[config.mk]
export PLATFORM = ihp-sg13g2
export DESIGN_NAME = referee_wrr
export DESIGN_NICKNAME = d
export VERILOG_FILES = /design/src/rtl/referee_wrr.sv
export SDC_FILE = /design/constraint.sdc
export NUM_CORES = 1
export LEC_CHECK = 0
export BUFFER_PORTS_ARGS = -buffer_cell sg13g2_buf_2
export CAP_MARGIN = 20
export CELL_PAD_IN_SITES_DETAIL_PLACEMENT = 1
export CELL_PAD_IN_SITES_GLOBAL_PLACEMENT = 1
export CORE_MARGIN = 18
export CORE_UTILIZATION = 42
export CTS_BUF_LIST = sg13g2_buf_4 sg13g2_buf_8 sg13g2_buf_16
export CTS_CLUSTER_DIAMETER = 60
export DETAILED_ROUTE_END_ITERATION = 7
export HOLD_SLACK_MARGIN = 0.05
export PLACE_DENSITY = 0.92
export SLEW_MARGIN = 20
export SYNTH_ARGS = -nofsm -noshare
export SYNTH_HDL_FRONTEND = slang
export SYNTH_SLANG_ARGS = --single-unit
export TNS_END_PERCENT = 10
[constraint.sdc]
create_clock -name clk -period 2.4 [get_ports clk]
set_input_delay 0.24 -clock clk [delete_from_list [all_inputs] [get_ports clk]]
set_output_delay 0.24 -clock clk [all_outputs]
set_load 0.005 [all_outputs]
[src/rtl/referee_wrr.sv]
// Weighted round-robin referee: pops one source FIFO per grant, forwards the word to the destination named in its dest field.
// Latency: pop registered on the grant edge; push two cycles after the pop; back-to-back transfers start every 3 cycles.
// Backpressure: any almost-full destination or disabled enable holds off new grants; an in-flight transfer always completes.
module referee_wrr #(
    parameter int NUM_CH      = 4,
    parameter int NUM_DEST    = 4,
    parameter int LINE_SIZE   = 12,
    parameter int CLASS_BITS  = 2,
    parameter int DEST_BITS   = 2,
    parameter int WEIGHT_BITS = 2
) (
    input  logic                          clk,
    input  logic                          reset,
    input  logic [NUM_CH-1:0]             almost_empty_signal,
    input  logic [NUM_DEST-1:0]           almost_full_signal,
    input  logic [LINE_SIZE-1:0]          data_in,
    input  logic [NUM_CH*WEIGHT_BITS-1:0] weight_cfg,
    input  logic                          enable,
    output logic [NUM_CH-1:0]             pop_signal,
    output logic [NUM_DEST-1:0]           push_signal,
    output logic [LINE_SIZE-1:0]          data_out,
    output logic                          dest_err,
    output logic [15:0]                   tx_count,
    output logic                          idle
);

    localparam int PTR_W  = $clog2(NUM_CH);
    localparam int USED_W = WEIGHT_BITS + 1;

    typedef enum logic [1:0] {ARB, POP, LATCH, PUSH} state_t;

    state_t              state;
    logic [PTR_W-1:0]    ptr;
    logic [USED_W-1:0]   used;

    logic [NUM_CH-1:0]   eligible;
    logic                any_eligible;
    logic [PTR_W-1:0]    grant_ch;
    logic [USED_W-1:0]   grant_used;
    logic [PTR_W-1:0]    cand;
    logic                found;
    logic [PTR_W-1:0]    next_ptr;
    logic [USED_W-1:0]   next_used;
    logic [NUM_CH-1:0]   pop_onehot;

    logic [DEST_BITS-1:0] word_dest;
    logic                 dest_ok;
    logic [NUM_DEST-1:0]  push_onehot;

    // Grant quota of a channel is its weight field plus one (1..2^WEIGHT_BITS).
    function automatic logic [USED_W-1:0] quota_of(input logic [NUM_CH*WEIGHT_BITS-1:0] w,
                                                   input logic [PTR_W-1:0] ch);
        return {1'b0, w[int'(ch)*WEIGHT_BITS +: WEIGHT_BITS]} + USED_W'(1);
    endfunction

    assign eligible     = (enable && !(|almost_full_signal)) ? ~almost_empty_signal : '0;
    assign any_eligible = |eligible;

    // Pick the next grant: stay on ptr while its quota lasts, else first eligible channel after ptr.
    always_comb begin
        grant_ch   = ptr;
        grant_used = used + USED_W'(1);
        found      = 1'b0;
        cand       = '0;
        if (!(eligible[ptr] && (used < quota_of(weight_cfg, ptr)))) begin
            for (int k = 1; k <= NUM_CH; k++) begin
                cand = PTR_W'((int'(ptr) + k) % NUM_CH);
                if (!found && eligible[cand]) begin
                    found      = 1'b1;
                    grant_ch   = cand;
                    grant_used = USED_W'(1);
                end
            end
        end
        // Quota exhausted by this grant: move on to the following channel with a fresh count.
        if (grant_used == quota_of(weight_cfg, grant_ch)) begin
            next_ptr  = PTR_W'((int'(grant_ch) + 1) % NUM_CH);
            next_used = '0;
        end else begin
            next_ptr  = grant_ch;
            next_used = grant_used;
        end
        pop_onehot           = '0;
        pop_onehot[grant_ch] = 1'b1;
    end

    assign word_dest = data_in[LINE_SIZE-CLASS_BITS-1 -: DEST_BITS];
    assign dest_ok   = int'(word_dest) < NUM_DEST;

    // Decode the destination of the incoming word into a one-hot push; out-of-range dest pushes nowhere.
    always_comb begin
        push_onehot = '0;
        for (int d = 0; d < NUM_DEST; d++) begin
            if (dest_ok && (word_dest == DEST_BITS'(d))) begin
                push_onehot[d] = 1'b1;
            end
        end
    end

    // Transfer FSM; the PUSH cycle also arbitrates so a new pop can follow immediately.
    always_ff @(posedge clk or posedge reset) begin
        if (reset) begin
            state       <= ARB;
            ptr         <= '0;
            used        <= '0;
            pop_signal  <= '0;
            push_signal <= '0;
            data_out    <= '0;
            dest_err    <= 1'b0;
            tx_count    <= '0;
        end else begin
            case (state)
                ARB, PUSH: begin
                    push_signal <= '0;
                    dest_err    <= 1'b0;
                    if (any_eligible) begin
                        pop_signal <= pop_onehot;
                        ptr        <= next_ptr;
                        used       <= next_used;
                        state      <= POP;
                    end else begin
                        pop_signal <= '0;
                        state      <= ARB;
                    end
                end
                POP: begin
                    pop_signal <= '0;
                    state      <= LATCH;
                end
                LATCH: begin
                    data_out    <= data_in;
                    push_signal <= push_onehot;
                    dest_err    <= !dest_ok;
                    if (dest_ok) begin
                        tx_count <= tx_count + 16'd1;
                    end
                    state <= PUSH;
                end
                default: begin
                    state <= ARB;
                end
            endcase
        end
    end

    assign idle = (state == ARB) && !(|pop_signal);

endmodule

**Word-level counts from Yosys, hierarchy flattened**

Cells that the tools add are included.

- Flip-flop bits (word level): 43
- Bits in latches: 0
- Memory bits (writable): 0
- Bits in read-only memories: 0
- Bits of input ports: 31
- Output and inout port bits: 38
- Logic and storage cells: 95
- Memories: 0

- Add/subtract/negate cells: 9
- Multiply operators: 0
- Divide/modulo/power cells: 0
- Magnitude comparators: 8
- Eq/ne operators: 7
- Shifts and indexed selects: 2
- Muxes and demuxes: 40
- Bitwise logic cells: 1
- Reduce and logical (&&, ||, !) cells: 21

Operators with widths:

| kind | number |
|---|---|
| less-than comparator 2 x 3 -> 1 bit (second input constant) | 6 |
| 2-to-1 mux 3 bit | 6 |
| 2-to-1 mux 1 bit | 17 |
| adder 16 x 1 -> 16 bit (second input constant) | 1 |
| case mux 4 bit (2 select lines) | 2 |
| indexed part select 8 x 4 -> 2 bit | 2 |
| 2-to-1 mux 2 bit | 6 |
| OR reduction 4 bit | 3 |
| binary-select mux 1 bit (select 2 bit) | 5 |
| equality test 2 bit (second input constant) | 4 |
| 2-to-1 mux 4 bit | 2 |
| logical AND 1 bit | 7 |
| adder 2 x 1 -> 2 bit (second input constant) | 3 |
| adder 2 x 1 -> 3 bit (second input constant) | 2 |
| case mux 2 bit (3 select lines) | 1 |
| zero test 1 bit | 5 |
| adder 2 bit (second input constant) | 2 |
| equality test 2 x 1 -> 1 bit (second input constant) | 2 |
| zero test 2 bit | 2 |
| NOT 4 bit | 1 |
| nonzero test 2 bit | 2 |
| adder 3 x 1 -> 3 bit (second input constant) | 1 |
| equality test 3 bit | 1 |
| less-than comparator 3 bit | 1 |
| 4 further kinds | 4 |

**Longest topological paths before layout**

Gate-level depths: netlist of the first run.

- Depth in word-level cells: 26
- Mapped depth: 15
- Gate-level depth less buffers: 11

**Least setup slack after synthesis of the first run**

OpenSTA, ideal clock, no wires.

- Kind: input to register
- Start point: in almost_full_signal[2]
- End point: reg ptr[1]
- Setup time: 0.119 ns
- Arrival: 1.936 ns
- Required time: 2.281 ns
- Path slack: 0.345 ns
- Cell stages on the path: 13
- Path buffers: 2
- Cells stage by stage: nor4_2 > nand2_2 > nor4_2 > a22oi_1 > buf_4 > a21o_2 > buf_8 > a221oi_1 > mux2_1 > a221oi_1 > nand2b_1 > mux2_1 > or2_1

- Longest elaborated chain between the ends: 24
- Elaborated cells on any way between the ends: 44

RTL lines:

| element | RTL line | RTL |
|---|---|---|
| start: declaration | 15 | `input logic [NUM_DEST-1:0] almost_full_signal,` |
| OR reduction 4 bit (*) | 56 | `assign eligible = (enable && !(\|almost_full_signal)) ? ~almost_empty_signal : '0;` |
| zero test 1 bit (*) | 56 |  |
| logical AND 1 bit (*) | 56 |  |
| 2-to-1 mux 4 bit (*) | 56 |  |
| binary-select mux 1 bit (select 2 bit) | 68 | `if (!found && eligible[cand]) begin` |
| 2-to-1 mux 1 bit (not written as such) | 68 |  |
| 2-to-1 mux 1 bit | 68 |  |
| 2-to-1 mux 1 bit | 65 | `if (!(eligible[ptr] && (used < quota_of(weight_cfg, ptr)))) begin` |
| [8 not listed] | - |  |
| zero test 1 bit | 68 |  |
| logical AND 1 bit | 68 |  |
| 2-to-1 mux 2 bit | 68 |  |
| 2-to-1 mux 2 bit | 65 |  |
| indexed part select 8 x 4 -> 2 bit | 53 | `return {1'b0, w[int'(ch)*WEIGHT_BITS +: WEIGHT_BITS]} + USED_W'(1);` |
| adder 2 x 1 -> 3 bit | 53 |  |
| equality test 3 bit | 76 | `if (grant_used == quota_of(weight_cfg, grant_ch)) begin` |
| 2-to-1 mux 2 bit | 76 |  |
| end signal: assignment | 118 | `ptr <= next_ptr;` |
| end: declaration | 33 | `logic [PTR_W-1:0] ptr;` |

Every way passes the cells marked *; elsewhere a longest branch is shown, timed or not. The select of a mux whose other input is x is not followed.
A chain may end at the register's enable or synchronous reset.

**Worst setup path in the final report of the first run**

- Start point: reg ptr[0]
- End point: reg ptr[1]

- Longest elaborated chain between the ends: 21
- Elaborated cells on any way between the ends: 45

RTL lines:

| element | RTL line | RTL |
|---|---|---|
| adder 2 x 1 -> 2 bit | 67 | `cand = PTR_W'((int'(ptr) + k) % NUM_CH);` |
| binary-select mux 1 bit (select 2 bit) | 68 |  |
| 2-to-1 mux 1 bit (not written as such) | 68 |  |
| 2-to-1 mux 1 bit | 68 |  |
| 2-to-1 mux 1 bit | 65 |  |
| zero test 1 bit | 68 |  |
| logical AND 1 bit | 68 |  |
| 2-to-1 mux 1 bit | 68 |  |
| [5 not listed] | - |  |
| zero test 1 bit | 68 |  |
| logical AND 1 bit | 68 |  |
| 2-to-1 mux 2 bit | 68 |  |
| 2-to-1 mux 2 bit | 65 |  |
| indexed part select 8 x 4 -> 2 bit | 53 |  |
| adder 2 x 1 -> 3 bit | 53 |  |
| equality test 3 bit | 76 |  |
| 2-to-1 mux 2 bit (*) | 76 |  |

Marked as above.

==> flow_summary.json, run 1 <==
{
  "status": "finished clean",
  "yosys.area.top_type": "dfrbpq_1",
  "skew_ns": 0.00182,
  "ys_seq_area_frac": 0.479,
  "vias": 2079,
  "antenna_cells": 0,
  "max_cap_viol_count": 0,
  "synth_area_mm2": 0.00440,
  "min_path_type": "in2reg",
  "first_global_vias": 2207,
  "synth.area.top_cells": "dfrbpq_1 (48%), mux2_1 (7.4%), nand2_1 (4.1%), o21ai_1 (3.9%), xnor2_1 (3.3%)",
  "synth.top_cell.area_share": 0.479,
  "port_buffers": 67,
  "drv_slew": 0,
  "core-area_mm2": 0.0100,
  "cp.required_ns": 2.51,
  "synthFlopType": "dfrbpq_1",
  "drv_fanout": 0,
  "ios": 69,
  "area_growth_pct": 18.2,
  "dpl_worst_slack_ns": 0.0941,
  "place_area_mm2": 0.00499,
  "path_common_cell": "a221oi_1",
  "drtPass1Iterations": 4,
  "slowest_stage": "dfrbpq_1",
  "tapCellCount": 0,
  "grt_antenna_before_repair": 0,
  "syn_nets": 287,
  "p_per_area_mw_per_mm2": 478,
  "critical_path_class": "reg2reg",
  "clk_pin_slew_ns": 0.04,
  "post-route-util": 0.520,
  "initial_utilization": 0.440,
  "gp_congestion": 0.556,
  "finalCritPeriodShare": 0.919,
  "layout.nets": 375,
  "setup.worst_path.start_class": "register",
  "final_antenna_net_count": 0,
  "cts_tree": "built",
  "wirelength_um": 9670,
  "setup_ws_ns": 0.195,
  "p_comb_frac": 0.321,
  "cp-end-kind": "register",
  "drt_iter0_markers": 105,
  "grt_start_max_net_pins": 9,
  "setup_violations": 0,
  "fmax_ghz": 0.454,
  "cpPeakStageDelay_ns": 0.26,
  "power.switching_mw": 0.667,
  "pwr-share-seq": 0.557,
  "grt_pass1_wl_um": 15400,
  "critPathMaxFanout": 8,
  "tns_ns": 0,
  "p_clk_frac": 0.121,
  "layout-drive-gt1-share": 0.259,
  "die_x_um": 138,
  "rrSetupSlack_ns": 0.20,
  "numCtsBuffers": 9,
  "hold_buffers": 0,
  "grt_usage": 0.0708,
  "fp.dieH_um": 138,
  "synth_area_per_cell_um2": 17.2,
  "swShare": 0.268,
  "drc": 0,
  "p_leak_nw": 293,
  "slew_headroom": 0.883,
  "wl_per_cell_um": 27.9,
  "hpwlAfterDp_um": 7950,
  "cts_root_buffer": "buf_4",
  "max_slew.worst_pin.slew_ns": 0.293,
  "yosys-top-cells-count": "dfrbpq_1 (43), nand2_1 (25), inv_1 (22)",
  "ys_warn_count": 1,
  "clkLatencyLatePin_ns": 0.22,
  "yosysUniqueCellTypes": 33,
  "fin_area_mm2": 0.00520,
  "h-tree-depth": 3,
  "crit_path_cell_trace": "buf_4 -> inv_1 -> a221oi_1 -> o21ai_1 -> a221oi_1 -> nor2b_1 -> a221oi_1 -> mux2_1 -> a221oi_1 -> nand2b_1 -> mux2_1 -> or2_1",
  "period_minus_slack_ns": 2.20,
  "vias_per_cell": 5.99,
  "p_int_mw": 1.82,
  "synth_cells": 256,
  "die-area_mm2": 0.0191,
  "peakVddDrop_mv": 2.59,
  "cts.sinks": 43,
  "rows": 26,
  "final_hold_viol_count": 0,
  "clockBufferDepth": 2,
  "ys_ff_latch": 43,
  "synth_most_common_cell": "dfrbpq_1",
  "overflow": 0,
  "rsz0062_at_grt": "false",
  "arrival_ns": 2.32
}
## layer usage
layer | vias up | wire (µm) | global-route usage
Metal1 | 1102 | - | -
Metal2 | 963 | 5340 | 0.186
Metal3 | 14 | 4250 | 0.107
Metal4 | 0 | 76 | 0
Metal5 | - | 0 | 0
## area by class of cell
type | count | area [µm²]
fill | 691 | 4800
sequential | 43 | 2110
clock inverter | 5 | 27.2
tie | 1 | 7.26
inverter | 22 | 120
timing repair buffer | 84 | 748
multi-input combinational | 183 | 2060
clock buffer | 9 | 131
## worst paths after layout
kind	from	endpoint	cells past startpoint
setup / recovery	ptr[0]	ptr[1]	12
setup reg to reg	ptr[0]	ptr[1]	12
min in group asynchronous	reset	used[0]	2
max in group asynchronous	reset	data_out[2]	4
hold / removal	data_in[9]	push_signal[0]	2
hold reg to reg	tx_count[1]	tx_count[1]	1
## placed cells by master, fill, tap and decap left out, types with 5 or more instances in the layout
cell,netlist,layout
a21oi_1,7,7
a221oi_1,8,8
a22oi_1,6,6
and2_1,9,9
buf_1,3,14
buf_2,0,68
buf_4,1,11
dfrbpq_1,43,43
inv_1,22,27
mux2_1,18,18
nand2_1,25,25
nand3_1,9,9
nor2_1,16,15
nor2b_1,7,7
nor3_1,8,8
o21ai_1,19,19
or2_1,5,5
xnor2_1,10,10
xor2_1,7,7
## what timing repair did
item | 4_1_cts | 5_1_grt
setup buffers | 0 | 5
gates resized for setup | 0 | 2
endpoints found under the setup margin | 0 | 3
## stage by stage
step                std cells  hold slack, ns  total power, mW
floorplan                 256           0.268             1.92
global placement          328           0.270             2.14
detailed placement        328           0.277             2.20
CTS                       342           0.159             2.50
global route              347           0.150             2.63
finish                    347           0.171             2.49
## kinds of logic (layout without fill, tap and decap cells)
logic type,count (synthesis),after routing,synth area share
other cells,1,1,0.00165
buf+inv,29,120,0.0516
xor+xnor,17,17,0.0561
compound gates,45,45,0.110
mux,20,20,0.0916
flops,43,43,0.479
simple gates,101,101,0.210
## sequential cells by signal (all words and copies together) (netlist names)
signal / flops
data_out: 12
pop_signal: 4
ptr: 2
push_signal: 4
state: 2
tx_count: 16
used: 3
## power by group through the flow
stage	Combinational, mW	Sequential, mW	Clock, mW
CTS	0.802	1.39	0.311
detailed placement	0.800	1.40	0
global placement	0.763	1.38	0
finish	0.799	1.39	0.301
floorplan	0.552	1.36	0
global route	0.883	1.41	0.343
## critical path: cells and delay by family (launching register included)
family,cells,cell delay [ns]
compound gates,5,0.86
mux,2,0.37
simple gates,3,0.32
buf+inv,2,0.27
flops,1,0.26
(Power assumes the default switching activity.)
==> run 2, diff against run 1 <==
- BUFFER_PORTS_ARGS: -buffer_cell sg13g2_buf_2 -> -buffer_cell sg13g2_buf_1
- CAP_MARGIN: 20 -> default
- clock period: 2.4 -> 2.1 ns (I/O delays scaled with it)
==> run 2 against run 1 <==
Net effect:
- the flow now finishes with violations (negative setup slack)
- final cell count increased by 6.6%
- clock power increased by 13%
- power increased by 17%
- final area increased by 1.7%
- largest power group unchanged
==> flow_summary.json, run 2 (same netlist as run 1, synthesis figures left out) <==
{
  "slew_headroom": 0.878,
  "largest_register_ff_count": 16,
  "grt_start_max_net_pins": 9,
  "port_buffers": 67,
  "hpwlAfterDp_um": 8010,
  "grt_antenna_before_repair": 0,
  "min_path_type": "in2reg",
  "r2r-start": "ptr[0]",
  "setup_ws_ns": -0.0637,
  "topRoutingLayerUsed": "Metal4",
  "drv_slew": 0,
  "wl_metal3_um": 4280,
  "clk_pin_slew_ns": 0.05,
  "violations": "negative setup slack",
  "grt_pass1_wl_um": 15900,
  "drtPass1Iterations": 4,
  "cts.sinks": 43,
  "first_global_vias": 2355,
  "overflow": 0,
  "setup.worst_path.start_class": "register",
  "max_slew.worst_pin.slew_ns": 0.307,
  "period_minus_slack_ns": 2.16,
  "final_cell_mix": "buf_1 (103), dfrbpq_1 (42), inv_1 (25), nand2_1 (25), o21ai_1 (19)",
  "dr_wl_metal4_um": 170,
  "layout-drive-gt1-share": 0.0811,
  "crit_start": "ptr[0]",
  "post-route-util": 0.529,
  "seq_area_mm2": 0.00211,
  "tns_ns": -0.108,
  "initial_utilization": 0.440,
  "core-area_mm2": 0.0100,
  "cts_root_buffer": "buf_4",
  "finalNonFillerCells": 370,
  "drv_fanout": 0,
  "peakVddDrop_mv": 6.26,
  "top_register": "tx_count",
  "skew_ns": 0.00407,
  "fillers": 712,
  "drc": 0,
  "p_leak_nw": 279,
  "arrival_ns": 2.28,
  "status": "complete, but fails checks",
  "vias": 2213,
  "clkLatencyLatePin_ns": 0.22,
  "vias_per_cell": 5.98,
  "fp.dieH_um": 138,
  "final_hold_viol_count": 0,
  "wirelength_um": 9930,
  "dpl.cell_count": 341,
  "numCtsBuffers": 9,
  "cp-end-kind": "register",
  "reg_top3": "tx_count x16, data_out x12",
  "r2r_cells": 12,
  "final_antenna_net_count": 0,
  "critical_path_class": "reg2reg",
  "worst_hold_slack_ns": 0.158,
  "multiInputGateArea_mm2": 0.00207,
  "max_cap_viol_count": 0,
  "p_per_area_mw_per_mm2": 548,
  "die-area_mm2": 0.0191,
  "wl_per_cell_um": 26.8,
  "grt_usage": 0.0728,
  "ios": 69,
  "setup_violations": 2,
  "h-tree-depth": 3,
  "r2r-end": "ptr[1]",
  "rows": 26,
  "gp_congestion": 0.555,
  "clockBufferDepth": 2,
  "antenna_cells": 0,
  "tapCellCount": 0,
  "cp-endpoint": "ptr[1]",
  "layout.nets": 398,
  "drt_iter0_markers": 208,
  "rrSetupSlack_ns": -0.06,
  "hold_buffers": 0,
  "area_growth_pct": 20.3,
  "critPathMaxFanout": 6,
  "finalCritPeriodShare": 1.03,
  "rsz0062_at_grt": "true",
  "cts_tree": "built",
  "final_common_cell": "buf_1",
  "cp.required_ns": 2.21,
  "die_x_um": 138,
  "fmax_ghz": 0.462,
  "metal2Wirelength_um": 5480
}
-- run 2: cell count changes in the layout (fill, tap and decap cells not counted), moves of 2 or more --
cell and delta:
nor2_2 +2, inv_2 +2, inv_1 -2, buf_1 +89
buf_2 -67, buf_8 +2, nor2_1 -2
-- run 2: how the worst min path moves through the flow --
| stage | slack [ns] | end | from | depth (start not counted) |
|---|---|---|---|---|
| final | 0.16 | push_signal[1] | data_in[9] | 2 |
| after detailed placement | 0.27 | tx_count[15] | tx_count[15] | 1 |
| after global routing | 0.15 | push_signal[1] | data_in[9] | 2 |
| after floorplan | 0.27 | tx_count[15] | tx_count[15] | 1 |
| after CTS | 0.15 | push_signal[1] | data_in[9] | 2 |
| after global placement | 0.27 | tx_count[15] | tx_count[15] | 1 |
-- run 2: metal layers --
| layer | GRT usage | vias to the layer above |
|---|---|---|
| Metal1 | - | 1143 |
| Metal2 | 0.196 | 1027 |
| Metal3 | 0.107 | 43 |
| Metal4 | 0 | 0 |
| Metal5 | 0 | - |
-- run 2: cell type report --
type                    instances  area share
clock inverters                 5     0.00515
flip-flops and latches         43       0.399
multi-input cells             183       0.392
tie cells                       1     0.00137
inverters                      22      0.0233
repair buffers                107       0.155
clock buffers                   9      0.0247
-- run 2: power breakdown --
group | switching [mW] | internal, mW
clock network | 0.176 | 0.164
logic | 0.484 | 0.485
registers | 0.138 | 1.45
-- run 2: per-stage QoR --
stage,cell area (µm²),power (mW),worst slack [ns]
after floorplan,4400,2.19,0.0749
after global placement,4980,2.43,0.00948
after detailed placement,4980,2.50,-0.0687
after CTS,5190,2.86,0.00193
after global routing,5290,3.06,-0.191
final,5290,2.90,-0.0637
-- run 2: repair_timing --
item / CTS / global route
endpoints found under the setup margin: 3 / 6
endpoints found under the hold margin: 0 / 0
gates resized for setup: 2 / 6
pin swaps: 4 / 10
setup buffers: 7 / 9
-- run 2: critical path: stages (launching register included) --
cell and delay [ns]:
dfrbpq_2 0.24, buf_1 0.11, mux2_1 0.20, nor3_2 0.11, nor3_2 0.07, a221oi_1 0.26, nor2b_1 0.10, a221oi_1 0.18
mux2_1 0.20, a221oi_1 0.19, nand2b_1 0.13, mux2_1 0.17, or2_1 0.10
==> run 3, diff against run 2 <==
- PLACE_DENSITY: 0.92 -> default
- PLACE_DENSITY_LB_ADDON: default -> 0.25
==> run 3 against run 2 <==
Net effect:
- the flow now finishes without violations
- via count down 4.7%
- largest power group unchanged
- combinational power shrank 0.9%
- die area is the same
- maximum frequency grew 3.4%
- utilization increased by 0.34 points
- register-to-register slack better by 0.07 ns
- setup slack better by 0.072 ns
- clock power is 3% higher
==> flow_summary.json, run 3 (same netlist as run 1, synthesis figures left out) <==
{
  "path_common_cell": "mux2_1",
  "peakVddDrop_mv": 5.26,
  "drtPass1Iterations": 4,
  "wirelength_um": 9360,
  "rsz0062_at_grt": "true",
  "core-area_mm2": 0.0100,
  "total_power_mw": 2.88,
  "final_common_cell": "buf_1",
  "final_hold_viol_count": 0,
  "max_cap_viol_count": 0,
  "drc": 0,
  "final_antenna_net_count": 0,
  "clkLatencyLatePin_ns": 0.22,
  "slew_headroom": 0.872,
  "skew_ns": 0.00471,
  "crit_path_cell_trace": "buf_8 -> mux2_1 -> nor2_2 -> o21ai_1 -> buf_1 -> a221oi_1 -> a21o_1 -> nand3_1 -> mux2_1 -> a221oi_1 -> nand2b_1 -> mux2_1 -> or2_1",
  "layout-drive-gt1-share": 0.0914,
  "hpwlAfterDp_um": 7620,
  "arrival_ns": 2.20,
  "clockBufferDepth": 2,
  "cp-end-kind": "register",
  "fmax_ghz": 0.478,
  "top_register": "tx_count",
  "gp_congestion": 0.524,
  "max_slew.worst_pin.slew_ns": 0.320,
  "critical_path_class": "reg2reg",
  "critPathMaxFanout": 8,
  "r2r_cells": 13,
  "cpPeakStageDelay_ns": 0.25,
  "min_path_type": "in2reg",
  "cp.required_ns": 2.21,
  "setup.worst_path.start_class": "register",
  "cts.sinks": 43,
  "h-tree-depth": 3,
  "setup_violations": 0,
  "fp.dieH_um": 138,
  "vias_per_cell": 5.67,
  "grt_usage": 0.0676,
  "min-delay-start": "data_in[8]",
  "vias": 2108,
  "cts_root_buffer": "buf_4",
  "r2r-start": "ptr[0]",
  "wl_per_cell_um": 25.2,
  "drt_iter0_markers": 89,
  "grt_antenna_before_repair": 0,
  "p_per_area_mw_per_mm2": 541,
  "worst_hold_slack_ns": 0.174,
  "tapCellCount": 0,
  "slowest_stage": "a221oi_1",
  "layout.nets": 400,
  "drv_slew": 0,
  "die-area_mm2": 0.0191,
  "status": "finished clean",
  "tns_ns": 0,
  "initial_utilization": 0.440,
  "overflow": 0,
  "numCtsBuffers": 9,
  "grt_start_max_net_pins": 9,
  "largest_register_ff_count": 16,
  "p_leak_nw": 277,
  "finalCritPeriodShare": 0.996,
  "reg_top3": "tx_count x16, data_out x12",
  "grt_pass1_wl_um": 14700,
  "die_x_um": 138,
  "ios": 69,
  "fillers": 719,
  "cts_tree": "built",
  "drv_fanout": 0,
  "first_global_vias": 2251,
  "rows": 26,
  "hold_buffers": 0,
  "port_buffers": 67,
  "area_growth_pct": 21.1,
  "final_cell_mix": "buf_1 (107), dfrbpq_1 (43), inv_1 (25)",
  "period_minus_slack_ns": 2.09,
  "antenna_cells": 0,
  "crit_start": "ptr[0]",
  "clk_pin_slew_ns": 0.05,
  "min_path_cells": 2
}
==> run 3: cell types whose count changed in the layout (fill, tap and decap cells not counted), moves of 2 or more <==
| cell | change |
|---|---|
| nor3_1 | -2 |
| mux2_1 | -2 |
| nor3_2 | +2 |
| buf_1 | +4 |
| mux2_2 | +2 |
==> run 3: what timing repair did <==
action	in CTS	in global routing
pin swaps	3	11
resized for setup	2	14
hold endpoints to repair	0	0
endpoints found under the setup margin	2	4
setup buffers	2	6
==> run 3: final timing paths <==
check | to | slack, ns
worst max-delay path | ptr[1] | 0.008
worst min-delay path | push_signal[2] | 0.17
worst max register to register | ptr[1] | 0.008
worst min register to register | push_signal[0] | 0.29
max in group asynchronous | data_out[3] | 1.26
min in group asynchronous | tx_count[14] | 0.34
==> run 3: where the power goes <==
group	total, mW	internal, mW	switching, mW
Clock	0.350	0.165	0.185
Sequential	1.57	1.45	0.120
Combinational	0.960	0.488	0.472
==> run 3: per-stage QoR <==
stage,area (µm²),worst slack [ns],utilization,std cells
3_3_place_gp,5050,0.0255,0.505,351
3_5_place_dp,5050,-0.0514,0.505,351
4_1_cts,5230,0.0156,0.523,367
6_report,5320,0.00799,0.532,372
5_1_grt,5320,-0.107,0.532,372
2_1_floorplan,4400,0.0749,-,256
==> run 3: routing by layer <==
layer   up-vias  routed length (µm)  track usage
Metal5        -                   0            0
Metal4        0                  71            0
Metal3       14                4080        0.101
Metal2      950                5210        0.180
Metal1     1144                   -            -
==> run 3: layout make-up <==
class,instances,area [µm²],area share
sequential,43,2110,0.396
multi-input combinational,183,2100,0.395
timing repair buffer,109,824,0.155
clock buffer,9,131,0.0245
inverter,22,123,0.0232
clock inverter,5,27.2,0.00511
tie,1,7.26,0.00136
==> run 3: worst max-delay path, delay by kind of cell (launching register included) <==
| family | cells | cell delay [ns] |
|---|---|---|
| buffers and inverters | 2 | 0.19 |
| multiplexers | 3 | 0.49 |
| AND/OR/NAND/NOR | 4 | 0.39 |
| AO/OA/AOI/OAI | 4 | 0.71 |
| flip-flops | 1 | 0.19 |
